Note: the PDK is modified. The flow below ran on IHP SG13G2 with a modified .lib file, in which the cells' delays, pin capacitances and power were randomly rescaled. The results are therefore not those of the original IHP SG13G2. The other PDK files (.lef, .gds, wire RC) are unchanged.

--- src/rtl/mac_column_sequencer.sv ---
// Sequences one bit-column MAC through a dot-product job.
// Columns are issued MSB-first, then a single bubble cycle drains the MAC pipeline, then the result is held for the consumer.
module mac_column_sequencer #(
   parameter int MAX_COLS  = 8,
   parameter int CNT_WIDTH = 16
) (
   input  logic                 clk,
   input  logic                 reset,
   input  logic                 start,
   input  logic [3:0]           cfg_num_cols,
   input  logic                 cfg_accum_prev,
   input  logic                 cfg_pool,
   output logic                 busy,
   input  logic                 col_valid,
   output logic                 col_ready,
   output logic                 mac_en,
   output logic                 mac_load_accum,
   output logic                 mac_bubble,
   output logic [$clog2(MAX_COLS)-1:0] mac_column_idx,
   output logic                 mac_is_msb,
   output logic                 mac_is_pooling,
   output logic                 result_valid,
   input  logic                 result_ready,
   output logic [CNT_WIDTH-1:0] stall_cnt
);

   localparam int IDX_W = $clog2(MAX_COLS);

   typedef enum logic [1:0] {IDLE, RUN, DRAIN, DONE} state_t;

   state_t               state_q, state_d;
   logic [IDX_W-1:0]     col_q, col_d;
   logic [IDX_W-1:0]     last_q, last_d;
   logic                 accum_q, accum_d;
   logic                 pool_q, pool_d;
   logic [CNT_WIDTH-1:0] stall_q, stall_d;

   logic [3:0]           n_eff;
   logic [IDX_W-1:0]     first_col;

   // A column count of 0 runs one column; anything above MAX_COLS is clamped.
   always_comb begin
      n_eff = cfg_num_cols;
      if (cfg_num_cols == 4'd0) begin
         n_eff = 4'd1;
      end else if (cfg_num_cols > 4'(MAX_COLS)) begin
         n_eff = 4'(MAX_COLS);
      end
      first_col = IDX_W'(n_eff - 4'd1);
   end

   always_ff @(posedge clk or negedge reset) begin
      if (!reset) begin
         state_q <= IDLE;
         col_q   <= '0;
         last_q  <= '0;
         accum_q <= 1'b0;
         pool_q  <= 1'b0;
         stall_q <= '0;
      end else begin
         state_q <= state_d;
         col_q   <= col_d;
         last_q  <= last_d;
         accum_q <= accum_d;
         pool_q  <= pool_d;
         stall_q <= stall_d;
      end
   end

   always_comb begin
      state_d        = state_q;
      col_d          = col_q;
      last_d         = last_q;
      accum_d        = accum_q;
      pool_d         = pool_q;
      stall_d        = stall_q;
      col_ready      = 1'b0;
      mac_en         = 1'b0;
      mac_load_accum = 1'b0;
      mac_bubble     = 1'b0;
      mac_is_msb     = 1'b0;
      mac_is_pooling = 1'b0;
      result_valid   = 1'b0;

      case (state_q)
         IDLE: begin
            if (start) begin
               state_d = RUN;
               col_d   = first_col;
               last_d  = first_col;
               accum_d = cfg_accum_prev;
               pool_d  = cfg_pool;
               stall_d = '0;
            end
         end
         RUN: begin
            col_ready  = 1'b1;
            mac_is_msb = (col_q == last_q);
            if (col_valid) begin
               mac_en         = 1'b1;
               mac_load_accum = accum_q && (col_q == last_q);
               if (col_q == '0) begin
                  state_d = DRAIN;
               end else begin
                  col_d = col_q - IDX_W'(1);
               end
            end else if (stall_q != '1) begin
               stall_d = stall_q + CNT_WIDTH'(1);
            end
         end
         DRAIN: begin
            mac_en     = 1'b1;
            mac_bubble = 1'b1;
            state_d    = DONE;
         end
         DONE: begin
            result_valid   = 1'b1;
            mac_is_pooling = pool_q;
            if (result_ready) begin
               state_d = IDLE;
            end
         end
         default: state_d = IDLE;
      endcase
   end

   assign busy           = (state_q != IDLE);
   assign mac_column_idx = col_q;
   assign stall_cnt      = stall_q;

endmodule

--- config.mk ---
export PLATFORM = ihp-sg13g2
export DESIGN_NAME = mac_column_sequencer
export DESIGN_NICKNAME = d
export VERILOG_FILES = /design/src/rtl/mac_column_sequencer.sv
export SDC_FILE = /design/constraint.sdc
export NUM_CORES = 1
export LEC_CHECK = 0
export BUFFER_PORTS_ARGS = -buffer_cell sg13g2_buf_4
export CAP_MARGIN = 20
export CORE_MARGIN = 25
export CORE_UTILIZATION = 50
export CTS_CLUSTER_SIZE = 8
export DETAILED_ROUTE_END_ITERATION = 10
export LIB_FILES = /design/modified/sg13g2_stdcell_typ_1p20V_25C.lib
export PLACE_DENSITY_LB_ADDON = 0.05
export SKIP_CTS_REPAIR_TIMING = 1
export SKIP_LAST_GASP = 1
export SYNTH_ARGS = -nofsm -noshare
export SYNTH_HDL_FRONTEND = slang
export SYNTH_SLANG_ARGS = --single-unit
--- constraint.sdc ---
create_clock -name clk -period 1.1 [get_ports clk]
set_input_delay 0.165 -clock clk [delete_from_list [all_inputs] [get_ports clk]]
set_output_delay 0.165 -clock clk [all_outputs]
set_load 0.01 [all_outputs]
--- ihp-sg13g2_excerpts/config.mk ---
# Some lines of ihp-sg13g2/config.mk
# A value set with ?= is a default, which the design's own settings replace.
export DONT_USE_CELLS += \
sg13g2_lgcp_1 \
sg13g2_sighold \
sg13g2_slgcp_1 \
sg13g2_dfrbp_2
export MIN_ROUTING_LAYER    ?= Metal2
export MAX_ROUTING_LAYER    ?= Metal5
--- ihp-sg13g2_excerpts/tech.lef ---
# Some lines of ihp-sg13g2/lef/sg13g2_tech.lef
LAYER Metal2
  TYPE ROUTING ;
  DIRECTION VERTICAL ;
  PITCH 0.48 ;
  WIDTH 0.20 ;
END Metal2
LAYER Metal3
  TYPE ROUTING ;
  DIRECTION HORIZONTAL ;
  PITCH 0.42 ;
  WIDTH 0.20 ;
END Metal3
LAYER Metal4
  TYPE ROUTING ;
  DIRECTION VERTICAL ;
  PITCH 0.48 ;
  WIDTH 0.20 ;
END Metal4
LAYER Metal5
  TYPE ROUTING ;
  DIRECTION HORIZONTAL ;
  PITCH 0.42 ;
  WIDTH 0.20 ;
END Metal5
# Some lines of ihp-sg13g2/lef/sg13g2_stdcell.lef
SITE CoreSite
  CLASS CORE ;
  SIZE 0.48 BY 3.78 ;
END CoreSite
--- ihp-sg13g2_excerpts/setRC.tcl ---
# Some lines of ihp-sg13g2/setRC.tcl
# kohm/um and pF/um, for estimates until the routed wires are extracted.
set_layer_rc -layer Metal2 -resistance 2.53519E-03 -capacitance 1.69121E-04
set_layer_rc -layer Metal3 -resistance 1.54329E-03 -capacitance 1.82832E-04
set_layer_rc -layer Metal4 -resistance 6.31424E-04 -capacitance 1.66454E-04
set_layer_rc -layer Metal5 -resistance 6.84051E-04 -capacitance 8.57431E-05
set_wire_rc -signal -resistance 2.07259E-03 -capacitance 1.73072E-04
set_wire_rc -clock -resistance 2.48603E-03 -capacitance 1.44812E-04
--- ihp-sg13g2_excerpts/modified/cells.lib ---
/* modified .lib (not the original values) */
/* Excerpt of the modified library that the flow read. Cells: for some kinds of gate, the type with
   the most instances after synthesis (run 1). It also covers part of the worst setup path after
   layout (run 1). Delay tables are given for some arcs of that path, cut to the rows and columns
   near its slews and loads. Of an arc's conditions, only those that set its delay on the path are
   kept. Further tables are examples, with their first few index points only. Everything else is
   left out. */
/* /design/modified/sg13g2_stdcell_typ_1p20V_25C.lib (modified) */
library (sg13g2_stdcell_typ_1p20V_25C) {
  delay_model : table_lookup;
  capacitive_load_unit (1,pf);
  leakage_power_unit : "1pW";
  time_unit : "1ns";
  voltage_unit : "1V";
  nom_voltage : 1.2;
  power_lut_template (POWER_7x7ds1) {
    variable_1 : input_transition_time;
    variable_2 : total_output_net_capacitance;
  }
  lu_table_template (TIMING_DELAY_7x7ds1) {
    variable_1 : input_net_transition;
    variable_2 : total_output_net_capacitance;
  }
  power_lut_template (passive_POWER_7x1ds1) {
    variable_1 : input_transition_time;
  }
  cell (sg13g2_a21oi_1) {
    area : 9.072;
    cell_leakage_power : 81.2787;
    pin (Y) {
      direction : "output";
      function : "!((A1*A2)+B1)";
    }
    pin (A1) {
      direction : "input";
      capacitance : 0.00340573;
    }
    pin (A2) {
      direction : "input";
      capacitance : 0.00344592;
    }
    pin (B1) {
      direction : "input";
      capacitance : 0.00325247;
    }
  }
  cell (sg13g2_a221oi_1) {
    area : 14.5152;
    pin (Y) {
      direction : "output";
      function : "!((A1*A2)+(B1*B2)+C1)";
      timing () {
        related_pin : "B1";
        timing_sense : negative_unate;
        timing_type : combinational;
        when : "(A1 * !A2 * B2 * !C1)";
        cell_rise (TIMING_DELAY_7x7ds1) {
          index_1 ("0.0186, 0.0966");
          index_2 ("0.001, 0.0234");
          values ( \
            "0.0792115, 0.245873", \
            "0.101347, 0.270539" \
          );
        }
      }
    }
    pin (A1) {
      direction : "input";
      capacitance : 0.0033522;
    }
    pin (A2) {
      direction : "input";
      capacitance : 0.00339279;
    }
    pin (B1) {
      direction : "input";
      capacitance : 0.00330472;
    }
    pin (B2) {
      direction : "input";
      capacitance : 0.00341327;
    }
    pin (C1) {
      direction : "input";
      capacitance : 0.00322717;
    }
  }
  cell (sg13g2_and2_1) {
    area : 9.072;
    cell_leakage_power : 129.353;
    pin (X) {
      direction : "output";
      function : "(A*B)";
    }
    pin (A) {
      direction : "input";
      capacitance : 0.00294937;
    }
    pin (B) {
      direction : "input";
      capacitance : 0.0029419;
    }
  }
  cell (sg13g2_and4_2) {
    area : 16.3296;
    pin (X) {
      direction : "output";
      function : "(A*B*C*D)";
      timing () {
        related_pin : "D";
        timing_sense : positive_unate;
        timing_type : combinational;
        cell_rise (TIMING_DELAY_7x7ds1) {
          index_1 ("0.0186, 0.0966");
          index_2 ("0.001, 0.0468, 0.078");
          values ( \
            "0.17639, 0.280288, 0.330164", \
            "0.20643, 0.31072, 0.360926" \
          );
        }
      }
    }
    pin (A) {
      direction : "input";
      capacitance : 0.00275346;
    }
    pin (B) {
      direction : "input";
      capacitance : 0.00289139;
    }
    pin (C) {
      direction : "input";
      capacitance : 0.00288885;
    }
    pin (D) {
      direction : "input";
      capacitance : 0.00289664;
    }
  }
  cell (sg13g2_buf_1) {
    area : 7.2576;
    cell_leakage_power : 107.007;
    pin (X) {
      direction : "output";
      function : "A";
      timing () {
        related_pin : "A";
        timing_sense : positive_unate;
        timing_type : combinational;
        cell_rise (TIMING_DELAY_7x7ds1) {
          index_1 ("0.0186, 0.0966");
          index_2 ("0.001, 0.0234, 0.039");
          values ( \
            "0.0268385, 0.0622701, 0.0858011", \
            "0.0448061, 0.0805831, 0.104152" \
          );
        }
      }
    }
    pin (A) {
      direction : "input";
      capacitance : 0.00285187;
    }
  }
  cell (sg13g2_dfrbpq_1) {
    area : 48.9888;
    cell_leakage_power : 260.363;
    pin (Q) {
      direction : "output";
      function : "IQ";
      timing () {
        related_pin : "CLK";
        timing_sense : non_unate;
        timing_type : rising_edge;
        cell_rise (TIMING_DELAY_7x7ds1) {
          index_1 ("0.0186, 0.0966");
          index_2 ("0.001, 0.0234, 0.039");
          values ( \
            "0.128176, 0.181676, 0.217195", \
            "0.158984, 0.212956, 0.24857" \
          );
        }
      }
    }
    pin (CLK) {
      direction : "input";
      capacitance : 0.00293586;
      internal_power () {
        rise_power (passive_POWER_7x1ds1) {
          index_1 ("0.0186, 0.0966, 0.174");
          values ( \
            "0.0170121, 0.0164172, 0.0164578" \
          );
        }
      }
    }
    pin (D) {
      direction : "input";
      capacitance : 0.0015048;
    }
    pin (RESET_B) {
      direction : "input";
      capacitance : 0.00539186;
    }
    ff (IQ,IQN) {
      clear : "RESET_B'";
      clocked_on : "CLK";
      next_state : "D";
    }
  }
  cell (sg13g2_inv_1) {
    area : 5.4432;
    cell_leakage_power : 51.6626;
    pin (Y) {
      direction : "output";
      function : "!(A)";
      timing () {
        related_pin : "A";
        timing_sense : negative_unate;
        timing_type : combinational;
        cell_rise (TIMING_DELAY_7x7ds1) {
          index_1 ("0.0186, 0.0966");
          index_2 ("0.001, 0.0234, 0.039");
          values ( \
            "0.0160405, 0.0662196, 0.0999469", \
            "0.0310701, 0.0993556, 0.134427" \
          );
        }
      }
    }
    pin (A) {
      direction : "input";
      capacitance : 0.00329757;
    }
  }
  cell (sg13g2_mux2_1) {
    area : 18.144;
    cell_leakage_power : 174.901;
    pin (X) {
      direction : "output";
      function : "(!S*A0)+(S*A1)";
      timing () {
        related_pin : "A0";
        timing_sense : positive_unate;
        timing_type : combinational;
        cell_rise (TIMING_DELAY_7x7ds1) {
          index_1 ("0.0186, 0.0966");
          index_2 ("0.001, 0.0234, 0.039");
          values ( \
            "0.074652, 0.141382, 0.183326", \
            "0.108209, 0.175254, 0.217289" \
          );
        }
      }
    }
    pin (A0) {
      direction : "input";
      capacitance : 0.00244688;
    }
    pin (A1) {
      direction : "input";
      capacitance : 0.00253846;
    }
    pin (S) {
      direction : "input";
      capacitance : 0.00444427;
    }
  }
  cell (sg13g2_nand2_1) {
    area : 7.2576;
    cell_leakage_power : 47.1224;
    pin (Y) {
      direction : "output";
      function : "!(A*B)";
      internal_power () {
        related_pin : "B";
        rise_power (POWER_7x7ds1) {
          index_1 ("0.0186, 0.0966, 0.174");
          index_2 ("0.001, 0.0234, 0.039");
          values ( \
            "0.00281968, 0.00303295, 0.00299727", \
            "0.00259917, 0.00283617, 0.00284369", \
            "0.00276733, 0.00274703, 0.00280067" \
          );
        }
      }
    }
    pin (A) {
      direction : "input";
      capacitance : 0.00314566;
    }
    pin (B) {
      direction : "input";
      capacitance : 0.00324615;
    }
  }
  cell (sg13g2_nand3_1) {
    area : 9.072;
    pin (Y) {
      direction : "output";
      function : "!(A*B*C)";
      timing () {
        related_pin : "C";
        timing_sense : negative_unate;
        timing_type : combinational;
        cell_fall (TIMING_DELAY_7x7ds1) {
          index_1 ("0.0186, 0.0966, 0.174");
          index_2 ("0.001, 0.0234, 0.039");
          values ( \
            "0.0480069, 0.161711, 0.239772", \
            "0.06963, 0.187961, 0.26644", \
            "0.0839068, 0.210154, 0.289667" \
          );
        }
      }
    }
    pin (A) {
      direction : "input";
      capacitance : 0.00313895;
    }
    pin (B) {
      direction : "input";
      capacitance : 0.00328034;
    }
    pin (C) {
      direction : "input";
      capacitance : 0.0032473;
    }
  }
  cell (sg13g2_nor3_1) {
    area : 9.072;
    cell_leakage_power : 41.837;
    pin (Y) {
      direction : "output";
      function : "!(A+B+C)";
      timing () {
        related_pin : "A";
        timing_sense : negative_unate;
        timing_type : combinational;
        cell_rise (TIMING_DELAY_7x7ds1) {
          index_1 ("0.0186, 0.0966, 0.174");
          index_2 ("0.001, 0.0234, 0.039");
          values ( \
            "0.0614133, 0.220482, 0.329714", \
            "0.081872, 0.242387, 0.351962", \
            "0.0942968, 0.259746, 0.369492" \
          );
        }
      }
    }
    pin (A) {
      direction : "input";
      capacitance : 0.00283032;
    }
    pin (B) {
      direction : "input";
      capacitance : 0.00284092;
    }
    pin (C) {
      direction : "input";
      capacitance : 0.00272483;
    }
  }
  cell (sg13g2_o21ai_1) {
    area : 9.072;
    cell_leakage_power : 92.4472;
    pin (Y) {
      direction : "output";
      function : "!((A1+A2)*B1)";
      timing () {
        related_pin : "A1";
        timing_sense : negative_unate;
        timing_type : combinational;
        cell_rise (TIMING_DELAY_7x7ds1) {
          index_1 ("0.0186, 0.0966");
          index_2 ("0.001, 0.0234");
          values ( \
            "0.0561469, 0.187847", \
            "0.0800926, 0.215067" \
          );
        }
      }
      internal_power () {
        related_pin : "B1";
        rise_power (POWER_7x7ds1) {
          index_1 ("0.0186, 0.0966");
          index_2 ("0.001, 0.0234");
          values ( \
            "0.00212315, 0.002767", \
            "0.00193088, 0.00247109" \
          );
        }
      }
    }
    pin (A1) {
      direction : "input";
      capacitance : 0.00337155;
    }
    pin (A2) {
      direction : "input";
      capacitance : 0.0033406;
    }
    pin (B1) {
      direction : "input";
      capacitance : 0.00320963;
    }
  }
  cell (sg13g2_or4_1) {
    area : 14.5152;
    cell_leakage_power : 57.0901;
    pin (X) {
      direction : "output";
      function : "(A+B+C+D)";
      timing () {
        related_pin : "A";
        timing_sense : positive_unate;
        timing_type : combinational;
        cell_rise (TIMING_DELAY_7x7ds1) {
          index_1 ("0.0186, 0.0966");
          index_2 ("0.001, 0.0234");
          values ( \
            "0.0439075, 0.0891742", \
            "0.0719095, 0.117077" \
          );
        }
      }
    }
    pin (A) {
      direction : "input";
      capacitance : 0.00227731;
    }
    pin (B) {
      direction : "input";
      capacitance : 0.00219749;
    }
    pin (C) {
      direction : "input";
      capacitance : 0.00216866;
    }
    pin (D) {
      direction : "input";
      capacitance : 0.00209642;
    }
  }
  cell (sg13g2_xor2_1) {
    area : 14.5152;
    cell_leakage_power : 109.042;
    pin (X) {
      direction : "output";
      function : "(A^B)";
      timing () {
        related_pin : "A";
        timing_sense : non_unate;
        timing_type : combinational;
        cell_rise (TIMING_DELAY_7x7ds1) {
          index_1 ("0.0186, 0.0966");
          index_2 ("0.001, 0.0234, 0.039");
          values ( \
            "0.0352357, 0.1144, 0.16862", \
            "0.0524038, 0.13426, 0.188656" \
          );
        }
      }
    }
    pin (A) {
      direction : "input";
      capacitance : 0.00586018;
    }
    pin (B) {
      direction : "input";
      capacitance : 0.00523832;
    }
  }
}
(results with the modified .lib)
Yosys cells after proc, flatten, opt, wreduce, memory -nomap -nowiden
Index checks and enable logic that the tools add are counted.
Operators by class
  add/sub/neg operators: 3
  order comparisons: 1
  equal/unequal tests: 12
  multiplexer cells: 24
  reduce and logical (&&, ||, !) cells: 10
Operators with widths (number)
  16-bit two-way mux: 3
  16-bit one-hot mux with 2 select lines: 1
  16-bit by 1-bit adder with 16-bit output, second input constant: 1
  16-bit inequality test, second input constant: 1
  3-bit two-way mux: 5
  2-bit inequality test, second input constant: 7
  4-bit AND reduction: 3
  1-bit two-way mux: 8
  2-bit two-way mux: 4
  2-bit one-hot mux with 4 select lines: 1
  3-bit one-hot mux with 2 select lines: 1
  3-bit by 1-bit subtractor with 3-bit output, second input constant: 2
  2-bit equality test, second input constant: 2
  4-bit > comparator, second input constant: 1
  4-bit zero test: 1
  2-bit nonzero test: 2
  3-bit equality test: 1
  3-bit zero test: 1
  2-bit by 1-bit equality test with 1-bit output, second input constant: 1
  2-bit zero test: 1
  1-bit one-hot mux with 2 select lines: 1
  2-bit AND reduction: 1
  1-bit logical AND: 1
Word-level totals
  register bits: 26
  output and inout port bits: 27
  word-level logic and storage cells: 56

Logic depth before layout (Yosys ltp)
Gate-level depths: netlist (run 1).
  depth in word-level cells: 6
  depth in mapped cells: 6
  depth with buffers taken out: 5

Worst setup path before layout (run 1)
OpenSTA, ideal clock, no wires.
  kind: reg2reg
  start: register stall_q[2], in the netlist stall_cnt[2]
  end: register stall_q[14], in the netlist stall_cnt[14]
  library setup time: 0.109 ns
  arrival: 0.889 ns
  path slack: 0.102 ns
  cell stages (with the launch flop): 5
  clock period less this slack: 0.998 ns
  cells stage by stage: dfrbpq_1 and4_2 and4_2 nand4_1 a221oi_1
On the way
  word-level cells in the longest chain between the ends: 4
  elaborated cells on any way between the ends: 7
Ends and longest elaborated chain
  from (decl): RTL line 36  | logic [CNT_WIDTH-1:0] stall_q, stall_d;
  from (signal assigned): RTL line 66  | stall_q <= stall_d;
  16-bit by 1-bit adder with 16-bit output: RTL line 108  | stall_d = stall_q + CNT_WIDTH'(1);
  16-bit two-way mux: RTL line 107  | end else if (stall_q != '1) begin
  16-bit two-way mux: RTL line 99  | if (col_valid) begin
  16-bit one-hot mux with 2 select lines: RTL line 85  | case (state_q)
Parallel ways exist; a longest one is shown, timed or not. The select of a mux whose other input is x is not followed.
A chain may end at the register's enable or synchronous reset.

Final worst setup path (run 1)
  start: register stall_q[3], in the netlist stall_cnt[3]
  end: register stall_q[13], in the netlist stall_cnt[13]
Same word-level chain as after synthesis.

Cells and area after synthesis (run 1), for the excerpt's cell types
Cells by type
  dfrbpq_1: number 26, area 1273.7 µm²
  o21ai_1: number 23, area 208.7 µm²
  nand2_1: number 21, area 152.4 µm²
  inv_1: number 17, area 92.5 µm²
  nor3_1: number 12, area 108.9 µm²
  a21oi_1: number 7, area 63.5 µm²
  and2_1: number 7, area 63.5 µm²
  nand3_1: number 6, area 54.4 µm²
  buf_1: number 5, area 36.3 µm²
  mux2_1: number 3, area 54.4 µm²
  or4_1: number 3, area 43.5 µm²
  xor2_1: number 3, area 43.5 µm²
  and4_2: number 2, area 32.7 µm²
  a221oi_1: number 2, area 29.0 µm²
  other types (12): number 52, area 544.1 µm²
  all cells: number 189, area 2801.2 µm²

Cell delays on the worst setup path of the routed design (run 1)
Extracted parasitics: loads include the wires, and delays are computed at the effective capacitance, not at the whole load.
Start of the path
  kind: reg2reg
  launch clock arrival: 0.1018 ns
Arc by arc
  dfrbpq_1: timing arc CLK to Q, transitions rise to rise, input wire delay 0.0000 ns, input transition 0.0264 ns, fanout 5, load 0.0236 pF, cell delay 0.1850 ns, output arrival 0.2869 ns
  and4_2: timing arc D to X, transitions rise to rise, input wire delay 0.0003 ns, input transition 0.0835 ns, fanout 5, load 0.0241 pF, cell delay 0.2537 ns, output arrival 0.5409 ns
  and4_2: timing arc C to X, transitions rise to rise, input wire delay 0.0004 ns, input transition 0.0859 ns, fanout 2, load 0.0139 pF, cell delay 0.2279 ns, output arrival 0.7692 ns
  buf_1: timing arc A to X, transitions rise to rise, input wire delay 0.0003 ns, input transition 0.0645 ns, fanout 5, load 0.0222 pF, cell delay 0.0709 ns, output arrival 0.8404 ns
  nand3_1: timing arc C to Y, transitions rise to fall, input wire delay 0.0002 ns, input transition 0.0528 ns, fanout 1, load 0.0063 pF, cell delay 0.0846 ns, output arrival 0.9253 ns
  a221oi_1: timing arc B1 to Y, transitions fall to rise, input wire delay 0.0000 ns, input transition 0.0824 ns, fanout 1, load 0.0028 pF, cell delay 0.1113 ns, output arrival 1.0366 ns
End of the path
  arrival: 1.0366 ns
  data required time: 1.0922 ns
  path slack: 0.0556 ns

(results with the modified .lib)
==> results.sh, run 1 <==
export IMPL_fin_crit_sh_pct=94.95
export IMPL_wl_metal4_um=285
export IMPL_path_class="reg2reg"
export IMPL_vias_per_cell=6.496
export IMPL_slew_headroom_pct=89.46
export IMPL_final_setup_viol_count=0
export IMPL_startpoint_type="register"
export IMPL_syn_area_per_cell_sq_um=14.82
export IMPL_yosys_register_bits=26
export IMPL_die_w_um=124.9
export IMPL_crit_chain="and4_2, and4_2, buf_1, nand3_1, a221oi_1"
export IMPL_io_pins=38
export IMPL_final_hold_viol_count=0
export IMPL_critPathRequiredTime_ns=1.09
export IMPL_totalWireLength_mm=6.572
export IMPL_nWellTaps=0
export IMPL_rsz0062_at_grt="no"
export IMPL_slowest_delay_ns=0.25
export IMPL_worstMarginPinSlew_ns=0.2642
export IMPL_syn_area_sq_um=2801
export IMPL_p_total_uw=5485
export IMPL_tns_ns=0
export IMPL_critPathMostFrequentCell="and4_2"
export IMPL_metal2Wirelength_mm=3.508
export IMPL_peakVddDrop_mv=19.17
export IMPL_h_tree_depth=2
export IMPL_antenna_found_initial=0
export IMPL_multi_input_area_sq_um=1399
export IMPL_r2r_setup_slack_ns=0.06
export IMPL_synthCells=189
export IMPL_std_cell_rows=19
export IMPL_wl_per_cell_um=25.87
export IMPL_cts_tree="done"
export IMPL_drtPass1Iterations=4
export IMPL_endpoint_kind="register"
export IMPL_max_freq_ghz=0.9574
export IMPL_regArea_sq_um=1274
export IMPL_grt_max_degree=9
export IMPL_max_cap_violations=0
export IMPL_crit_arrival_ns=1.04
export IMPL_ys_types=26
export IMPL_drc_errors=0
export IMPL_cts_buffers=5
export IMPL_hold_class="in2async"
export IMPL_syn_to_final_growth_pct=27.85
export IMPL_first_global_vias=1626
export IMPL_cts_sinks=26
export IMPL_die_h_um=124.9
export IMPL_dieArea_sq_um=15590
export IMPL_clk_pin_slew_worst_paths_ns=0.03
export IMPL_crit_slowest_cell="and4_2"
export IMPL_leakage_uw=0.07289
export IMPL_worstSkewPairLatency_ns=0.10
export IMPL_min_period_ns=1.044
export IMPL_metal3_length_mm=2.778
export IMPL_clock_skew_ns=0.002509
export IMPL_drv_fanout=0
export IMPL_start_util_pct=52.43
export IMPL_routed_via_count=1650
export IMPL_syn_num_nets=200
export IMPL_nFillCells=265
export IMPL_drt_iter0_drc=112
export IMPL_powerDensity_nw_per_um2=1531
export IMPL_outcome="finished clean"
export IMPL_dp_hpwl_mm=5.302
export IMPL_track_usage_pct=5.946
export IMPL_final_max_slew_viol_count=0
export IMPL_port_buffers=37
export IMPL_synth_seq_area_share_pct=45.47
export IMPL_fin_ws_ns=0.05556
export IMPL_grt_overflow=0
export IMPL_yosysWarnings=1
export IMPL_dp_slack_ns=0.06718
export IMPL_antenna_left=0
export IMPL_fp_coreArea_sq_um=5343
export IMPL_num_nets_final=265
export IMPL_cts_root_buffer="buf_4"
export IMPL_crit_fanout=5
export IMPL_layout_drive_gt1_share_pct=18.50
export IMPL_n_antenna_cell=0
export IMPL_gp_congestion=0.5053
export IMPL_cts_buffer_depth=2
export IMPL_grt_pass1_wl_mm=10.48
==> layout make-up <==
cell class,count,share of cell area [%]
timing repair buffer,63,20.26
sequential,26,35.56
clock buffer,7,2.533
inverter,17,2.584
multi-input combinational,141,39.06
==> final timing paths <==
check	start	end	depth (start not counted)
worst max-delay path	stall_cnt[3]	stall_cnt[13]	5
worst min-delay path	reset	stall_cnt[15]	1
worst max register to register	stall_cnt[3]	stall_cnt[13]	5
max in group asynchronous	reset	stall_cnt[1]	3
worst min register to register	last_q[2]	last_q[2]	2
min in group clk	cfg_accum_prev	accum_q	2
==> per-layer routing <==
metal | up-vias | track usage [%] | part of all wire [%]
Metal1 | 831 | - | -
Metal2 | 758 | 16.04 | 53
Metal3 | 61 | 8.629 | 42
Metal4 | 0 | 0 | 4.3
Metal5 | - | 0 | 0
==> cell usage after synthesis <==
cell type | count | area, sq um
and4_2 | 2 | 32.66
and4_1 | 1 | 14.52
nand4_1 | 6 | 65.32
nor4_2 | 1 | 21.77
and3_1 | 5 | 63.50
a21oi_1 | 7 | 63.50
nor3_1 | 12 | 108.9
buf_1 | 5 | 36.29
nand3_1 | 6 | 54.43
nor2_1 | 10 | 72.58
or3_1 | 2 | 25.40
nand2_1 | 21 | 152.4
nor4_1 | 8 | 87.09
a221oi_1 | 2 | 29.03
or2_1 | 1 | 9.072
or4_1 | 3 | 43.55
nand3b_1 | 3 | 38.10
nor2b_1 | 3 | 27.22
inv_1 | 17 | 92.53
nand2b_1 | 6 | 54.43
mux2_1 | 3 | 54.43
a22oi_1 | 6 | 65.09
xor2_1 | 3 | 43.55
dfrbpq_1 | 26 | 1274
o21ai_1 | 23 | 208.7
and2_1 | 7 | 63.50
==> critical path, delay by kind of cell (launching register included) <==
kind / cells / cell delay (ns)
DFF: 1 / 0.19
buffers and inverters: 1 / 0.07
and+or+nand+nor: 3 / 0.56
AOI/OAI and AO/OA: 1 / 0.11
==> cell usage in the layout, fill, tap and decap left out, types with 5 or more instances in the layout <==
cell type	instances
and3_1	5
nand2_1	21
nand2b_1	6
a22oi_1	6
inv_1	17
a21oi_1	7
and2_1	7
dfrbpq_1	26
nor2_1	10
nor4_1	8
nand4_1	6
buf_4	42
o21ai_1	23
nor3_1	12
buf_1	26
nand3_1	6
==> cell families after synthesis <==
| family | synth area share (%) |
|---|---|
| multiplexers | 1.943 |
| flip-flops | 45.47 |
| AND/OR/NAND/NOR | 33.36 |
| XOR/XNOR | 1.555 |
| buffers and inverters | 4.599 |
| AO/OA/AOI/OAI | 13.08 |
==> sequential cells by signal, indices dropped and copies added, names as in the netlist <==
register,flops
mac_column_idx,3
stall_cnt,16
pool_q,1
accum_q,1
last_q,3
state_q,2
==> power by group <==
part / switching (uW) / internal (uW)
combinational: 862 / 1120
sequential: 180 / 2750
clock: 229 / 343
==> stage by stage <==
| step | utilization (%) | cells | hold WS [ns] | area (sq um) |
|---|---|---|---|---|
| after floorplan | - | 189 | 0.2205 | 2801 |
| after global placement | 65.33 | 247 | 0.2311 | 3491 |
| after detailed placement | 65.33 | 247 | 0.2355 | 3491 |
| after CTS | 67.03 | 254 | 0.1962 | 3582 |
| after global routing | 67.03 | 254 | 0.1932 | 3582 |
| final | 67.03 | 254 | 0.1979 | 3582 |
Note: power is estimated with default switching activity, not from simulation.
==> run 2, diff against run 1 <==
--- a/config.mk
+++ b/config.mk
@@ -7,7 +7,6 @@
 export LEC_CHECK = 0
 export BUFFER_PORTS_ARGS = -buffer_cell sg13g2_buf_4
 export CAP_MARGIN = 20
-export CORE_MARGIN = 25
 export CORE_UTILIZATION = 50
 export CTS_CLUSTER_SIZE = 8
 export DETAILED_ROUTE_END_ITERATION = 10
(results with the modified .lib)
==> run 2 against run 1 <==
Clock power is 3% lower. Die area is 23% lower. Cell count is 0.39% higher. Register-to-register slack hardly changed. Core utilization is 0.14 points higher. Via count is 0.91% lower. Sequential share of layout area is 0.072 points lower. Final area is 0.20% higher. Critical path depth is 1 lower. Clock-buffer cell count stayed put. Critical endpoint is now stall_cnt[14]. Power is 0.22% lower. Routed wire length is 4.6% lower.
==> results.sh, run 2 (same netlist as run 1, synthesis figures left out) <==
export IMPL_io_pins=38
export IMPL_critPathRequiredTime_ns=1.09
export IMPL_cts_buffer_depth=2
export IMPL_std_cell_rows=19
export IMPL_antenna_left=0
export IMPL_grt_max_degree=9
export IMPL_nWellTaps=0
export IMPL_gr_usage_metal3_pct=10.41
export IMPL_die_h_um=109.9
export IMPL_fin_ws_ns=0.06628
export IMPL_start_util_pct=52.43
export IMPL_n_antenna_cell=0
export IMPL_cts_sinks=26
export IMPL_max_cap_violations=0
export IMPL_dp_hpwl_mm=5.096
export IMPL_layout_drive_gt1_share_pct=18.43
export IMPL_antenna_found_initial=0
export IMPL_num_nets_final=266
export IMPL_clk_pin_slew_worst_paths_ns=0.03
export IMPL_crit_fanout=5
export IMPL_path_class="reg2reg"
export IMPL_grt_overflow=0
export IMPL_worstSkewPairLatency_ns=0.10
export IMPL_track_usage_pct=7.497
export IMPL_final_common_cell="buf_4"
export IMPL_crit_arrival_ns=1.02
export IMPL_routed_via_count=1635
export IMPL_place_area_sq_um=3498
export IMPL_r2r_setup_slack_ns=0.07
export IMPL_drv_fanout=0
export IMPL_fp_coreArea_sq_um=5343
export IMPL_wl_per_cell_um=24.58
export IMPL_grt_metal4_usage_pct=0.2398
export IMPL_dp_slack_ns=0.08310
export IMPL_final_max_slew_viol_count=0
export IMPL_startpoint_type="register"
export IMPL_syn_to_final_growth_pct=28.11
export IMPL_tns_ns=0
export IMPL_largest_register_ffs=16
export IMPL_fin_crit_sh_pct=93.97
export IMPL_metal2_usage_pct=20.78
export IMPL_final_setup_viol_count=0
export IMPL_whs_ns=0.2044
export IMPL_final_area_sq_um=3589
export IMPL_layout_common_cells="42 x buf_4, 27 x buf_1, 26 x dfrbpq_1"
export IMPL_leakage_uw=0.07091
export IMPL_worstMarginPinSlew_ns=0.2788
export IMPL_rsz0062_at_grt="no"
export IMPL_hold_class="in2async"
export IMPL_cts_tree="done"
export IMPL_die_w_um=109.9
export IMPL_h_tree_depth=2
export IMPL_dieArea_sq_um=12070
export IMPL_vias_per_cell=6.412
export IMPL_drtPass1Iterations=4
export IMPL_grt_pass1_wl_mm=10.32
export IMPL_totalWireLength_mm=6.267
export IMPL_powerDensity_nw_per_um2=1525
export IMPL_min_period_ns=1.034
export IMPL_cts_buffers=5
export IMPL_outcome="finished clean"
export IMPL_drt_iter0_drc=127
export IMPL_peakVddDrop_mv=11.88
export IMPL_slew_headroom_pct=88.88
export IMPL_busiest_layer="Metal2"
export IMPL_drc_errors=0
export IMPL_cts_root_buffer="buf_4"
export IMPL_port_buffers=37
export IMPL_gp_congestion=0.5124
export IMPL_final_hold_viol_count=0
export IMPL_max_freq_ghz=0.9674
export IMPL_clock_skew_ns=0.002005
export IMPL_first_global_vias=1613
export IMPL_endpoint_kind="register"
run 2: changes by cell type in the layout (fill, tap and decap cells not counted):
cell and change:
buf_1 +1
run 2: layout make-up:
cell class	instances	area [sq um]
clock buffers	7	90.72
fillers	280	1755
inverters	17	92.53
multi-input cells	141	1399
flip-flops and latches	26	1274
repair buffers	64	733.0
run 2: metal layers:
layer	part of all wire, %	routed length [um]	vias to the layer above
Metal1	-	-	829
Metal3	43	2666	69
Metal5	0	0	-
Metal4	6.5	409	0
Metal2	51	3191	737
run 2: power by group:
part / internal, uW / switching, uW / total [uW]
clock: 342 / 213 / 556
sequential: 2750 / 181 / 2930
combinational: 1130 / 853 / 1990
total: 4220 / 1250 / 5470
run 2: critical path, cell delays in order, from the launching register on:
cell and delay [ns]:
dfrbpq_1 0.18, and4_2 0.25, and4_2 0.22, nand4_1 0.14
a221oi_1 0.12
run 2: path summary, 6_finish.rpt:
path | start | to | depth (start not counted)
worst max-delay path | stall_cnt[3] | stall_cnt[14] | 4
worst min-delay path | reset | stall_cnt[13] | 1
worst max register to register | stall_cnt[3] | stall_cnt[14] | 4
worst min register to register | last_q[2] | last_q[2] | 2
max in group asynchronous | reset | stall_cnt[1] | 2
min in group clk | cfg_accum_prev | accum_q | 2
run 2: stage by stage:
step                      instances  utilization, %  total power [uW]
after floorplan                 189               -              3855
after global placement          248           65.47              4879
after detailed placement        248           65.47              4943
after CTS                       255           67.16              5499
after global routing            255           67.16              5719
final                           255           67.16              5473
==> run 3, diff against run 2 <==
--- a/config.mk
+++ b/config.mk
@@ -12,6 +12,7 @@
 export DETAILED_ROUTE_END_ITERATION = 10
 export LIB_FILES = /design/modified/sg13g2_stdcell_typ_1p20V_25C.lib
 export PLACE_DENSITY_LB_ADDON = 0.05
+export SETUP_SLACK_MARGIN = 0.15
 export SKIP_CTS_REPAIR_TIMING = 1
 export SKIP_LAST_GASP = 1
 export SYNTH_ARGS = -nofsm -noshare
(results with the modified .lib)
==> run 3 against run 2 <==
Final area rose by 2.6%. Register-to-register slack improved by 0.04 ns. Clock-buffer cell count rose by 1. Critical path type unchanged. Die area did not move. Clock power rose by 5.2%. Highest routed layer unchanged. Global-route usage rose by 0.077 points.
==> results.sh, run 3 (same netlist as run 1, synthesis figures left out) <==
export IMPL_outcome="finished clean"
export IMPL_worstSkewPairLatency_ns=0.11
export IMPL_syn_to_final_growth_pct=31.41
export IMPL_cts_buffer_depth=2
export IMPL_cts_root_buffer="buf_4"
export IMPL_largest_register_ffs=16
export IMPL_endpoint_kind="register"
export IMPL_port_buffers=37
export IMPL_r2r_end="stall_cnt[14]"
export IMPL_clk_pin_slew_worst_paths_ns=0.03
export IMPL_nFillCells=256
export IMPL_clock_skew_ns=0.003113
export IMPL_crit_arrival_ns=0.98
export IMPL_antenna_left=0
export IMPL_min_period_ns=0.9930
export IMPL_worstMarginPinSlew_ns=0.1785
export IMPL_die_w_um=109.9
export IMPL_regArea_sq_um=1277
export IMPL_layout_drive_gt1_share_pct=20.83
export IMPL_fp_coreArea_sq_um=5343
export IMPL_routed_via_count=1695
export IMPL_crit_slowest_cell="and4_2"
export IMPL_final_setup_viol_count=0
export IMPL_n_antenna_cell=0
export IMPL_grt_overflow=0
export IMPL_peakVddDrop_mv=12.01
export IMPL_drv_fanout=0
export IMPL_multi_input_area_sq_um=1417
export IMPL_vias_per_cell=6.420
export IMPL_first_global_vias=1549
export IMPL_slowest_delay_ns=0.23
export IMPL_hold_class="in2async"
export IMPL_io_pins=38
export IMPL_cts_sinks=26
export IMPL_die_h_um=109.9
export IMPL_grt_max_degree=9
export IMPL_layout_common_cells="42 x buf_4, 33 x buf_1, 24 x dfrbpq_1"
export IMPL_dieArea_sq_um=12070
export IMPL_powerDensity_nw_per_um2=1512
export IMPL_grt_pass1_wl_mm=10.15
export IMPL_rsz0062_at_grt="yes"
export IMPL_final_common_cell="buf_4"
export IMPL_max_cap_violations=0
export IMPL_crit_chain="and4_2, and4_2, nand4_1, a221oi_1"
export IMPL_num_nets_final=274
export IMPL_r2r_start="stall_cnt[0]"
export IMPL_tns_ns=0
export IMPL_cts_tree="done"
export IMPL_cts_buffers=5
export IMPL_drt_iter0_drc=171
export IMPL_path_class="reg2reg"
export IMPL_fin_crit_sh_pct=90.27
export IMPL_dp_hpwl_mm=5.059
export IMPL_crit_fanout=6
export IMPL_rr_worst_depth=4
export IMPL_totalWireLength_mm=6.449
export IMPL_fin_ws_ns=0.1070
export IMPL_worstSetupStartpoint="stall_cnt[0]"
export IMPL_final_hold_viol_count=0
export IMPL_critPathMostFrequentCell="and4_2"
export IMPL_dp_slack_ns=0.07509
export IMPL_track_usage_pct=7.574
export IMPL_startpoint_type="register"
export IMPL_slew_headroom_pct=92.88
export IMPL_h_tree_depth=2
export IMPL_std_cell_rows=19
export IMPL_start_util_pct=52.43
export IMPL_final_max_slew_viol_count=0
export IMPL_drtPass1Iterations=4
export IMPL_leakage_uw=0.07111
export IMPL_wl_per_cell_um=24.43
export IMPL_r2r_setup_slack_ns=0.11
export IMPL_gp_congestion=0.5235
export IMPL_antenna_found_initial=0
export IMPL_drc_errors=0
export IMPL_critPathRequiredTime_ns=1.09
export IMPL_max_freq_ghz=1.007
export IMPL_nWellTaps=0
run 3: cell count changes in the layout (fill, tap and decap cells not counted), sizes merged:
cell / previous run / this run
buf: 71 / 80
run 3: worst max-delay path by stage:
| stage | slack, ns | endpoint |
|---|---|---|
| finish | 0.11 | stall_cnt[14] |
| global route | 0.06 | stall_cnt[14] |
| CTS | 0.07 | stall_cnt[14] |
| global placement | 0.12 | stall_cnt[14] |
| detailed placement | 0.08 | stall_cnt[14] |
| floorplan | 0.15 | mac_load_accum |
run 3: critical path, delay by kind of cell, from the launching register on:
| kind | cells | cell delay (ns) |
|---|---|---|
| compound gates | 1 | 0.13 |
| flops | 1 | 0.17 |
| simple gates | 3 | 0.58 |
run 3: metrics by stage:
step	hold slack [ns]	util [%]	cells	cell area [sq um]	total power, uW
2_1_floorplan	0.2205	-	189	2803	3860
3_5_place_dp	0.2363	65.09	245	3478	4941
5_1_grt	0.1883	68.90	264	3681	5811
6_report	0.1957	68.90	264	3681	5567
4_1_cts	0.1937	66.93	253	3576	5527
3_3_place_gp	0.2307	65.09	245	3478	4877
run 3: power breakdown:
group          internal [uW]  switching [uW]  total, uW
sequential              2750             186       2940
combinational           1160             877       2040
clock                    360             225        585
run 3: area by class of cell:
type / instances / share of cell area [%]
repair buffers: 72 / 21.64
clock buffers: 8 / 2.661
flip-flops and latches: 26 / 34.70
multi-input cells: 141 / 38.49
inverters: 17 / 2.514
run 3: per-layer routing:
metal	vias up	routed length, um	track usage [%]	part of all wire (%)
Metal2	771	3337	21.38	52
Metal3	77	2725	10.41	42
Metal1	847	-	-	-
Metal5	-	0	0	0
Metal4	0	386	0	6.0
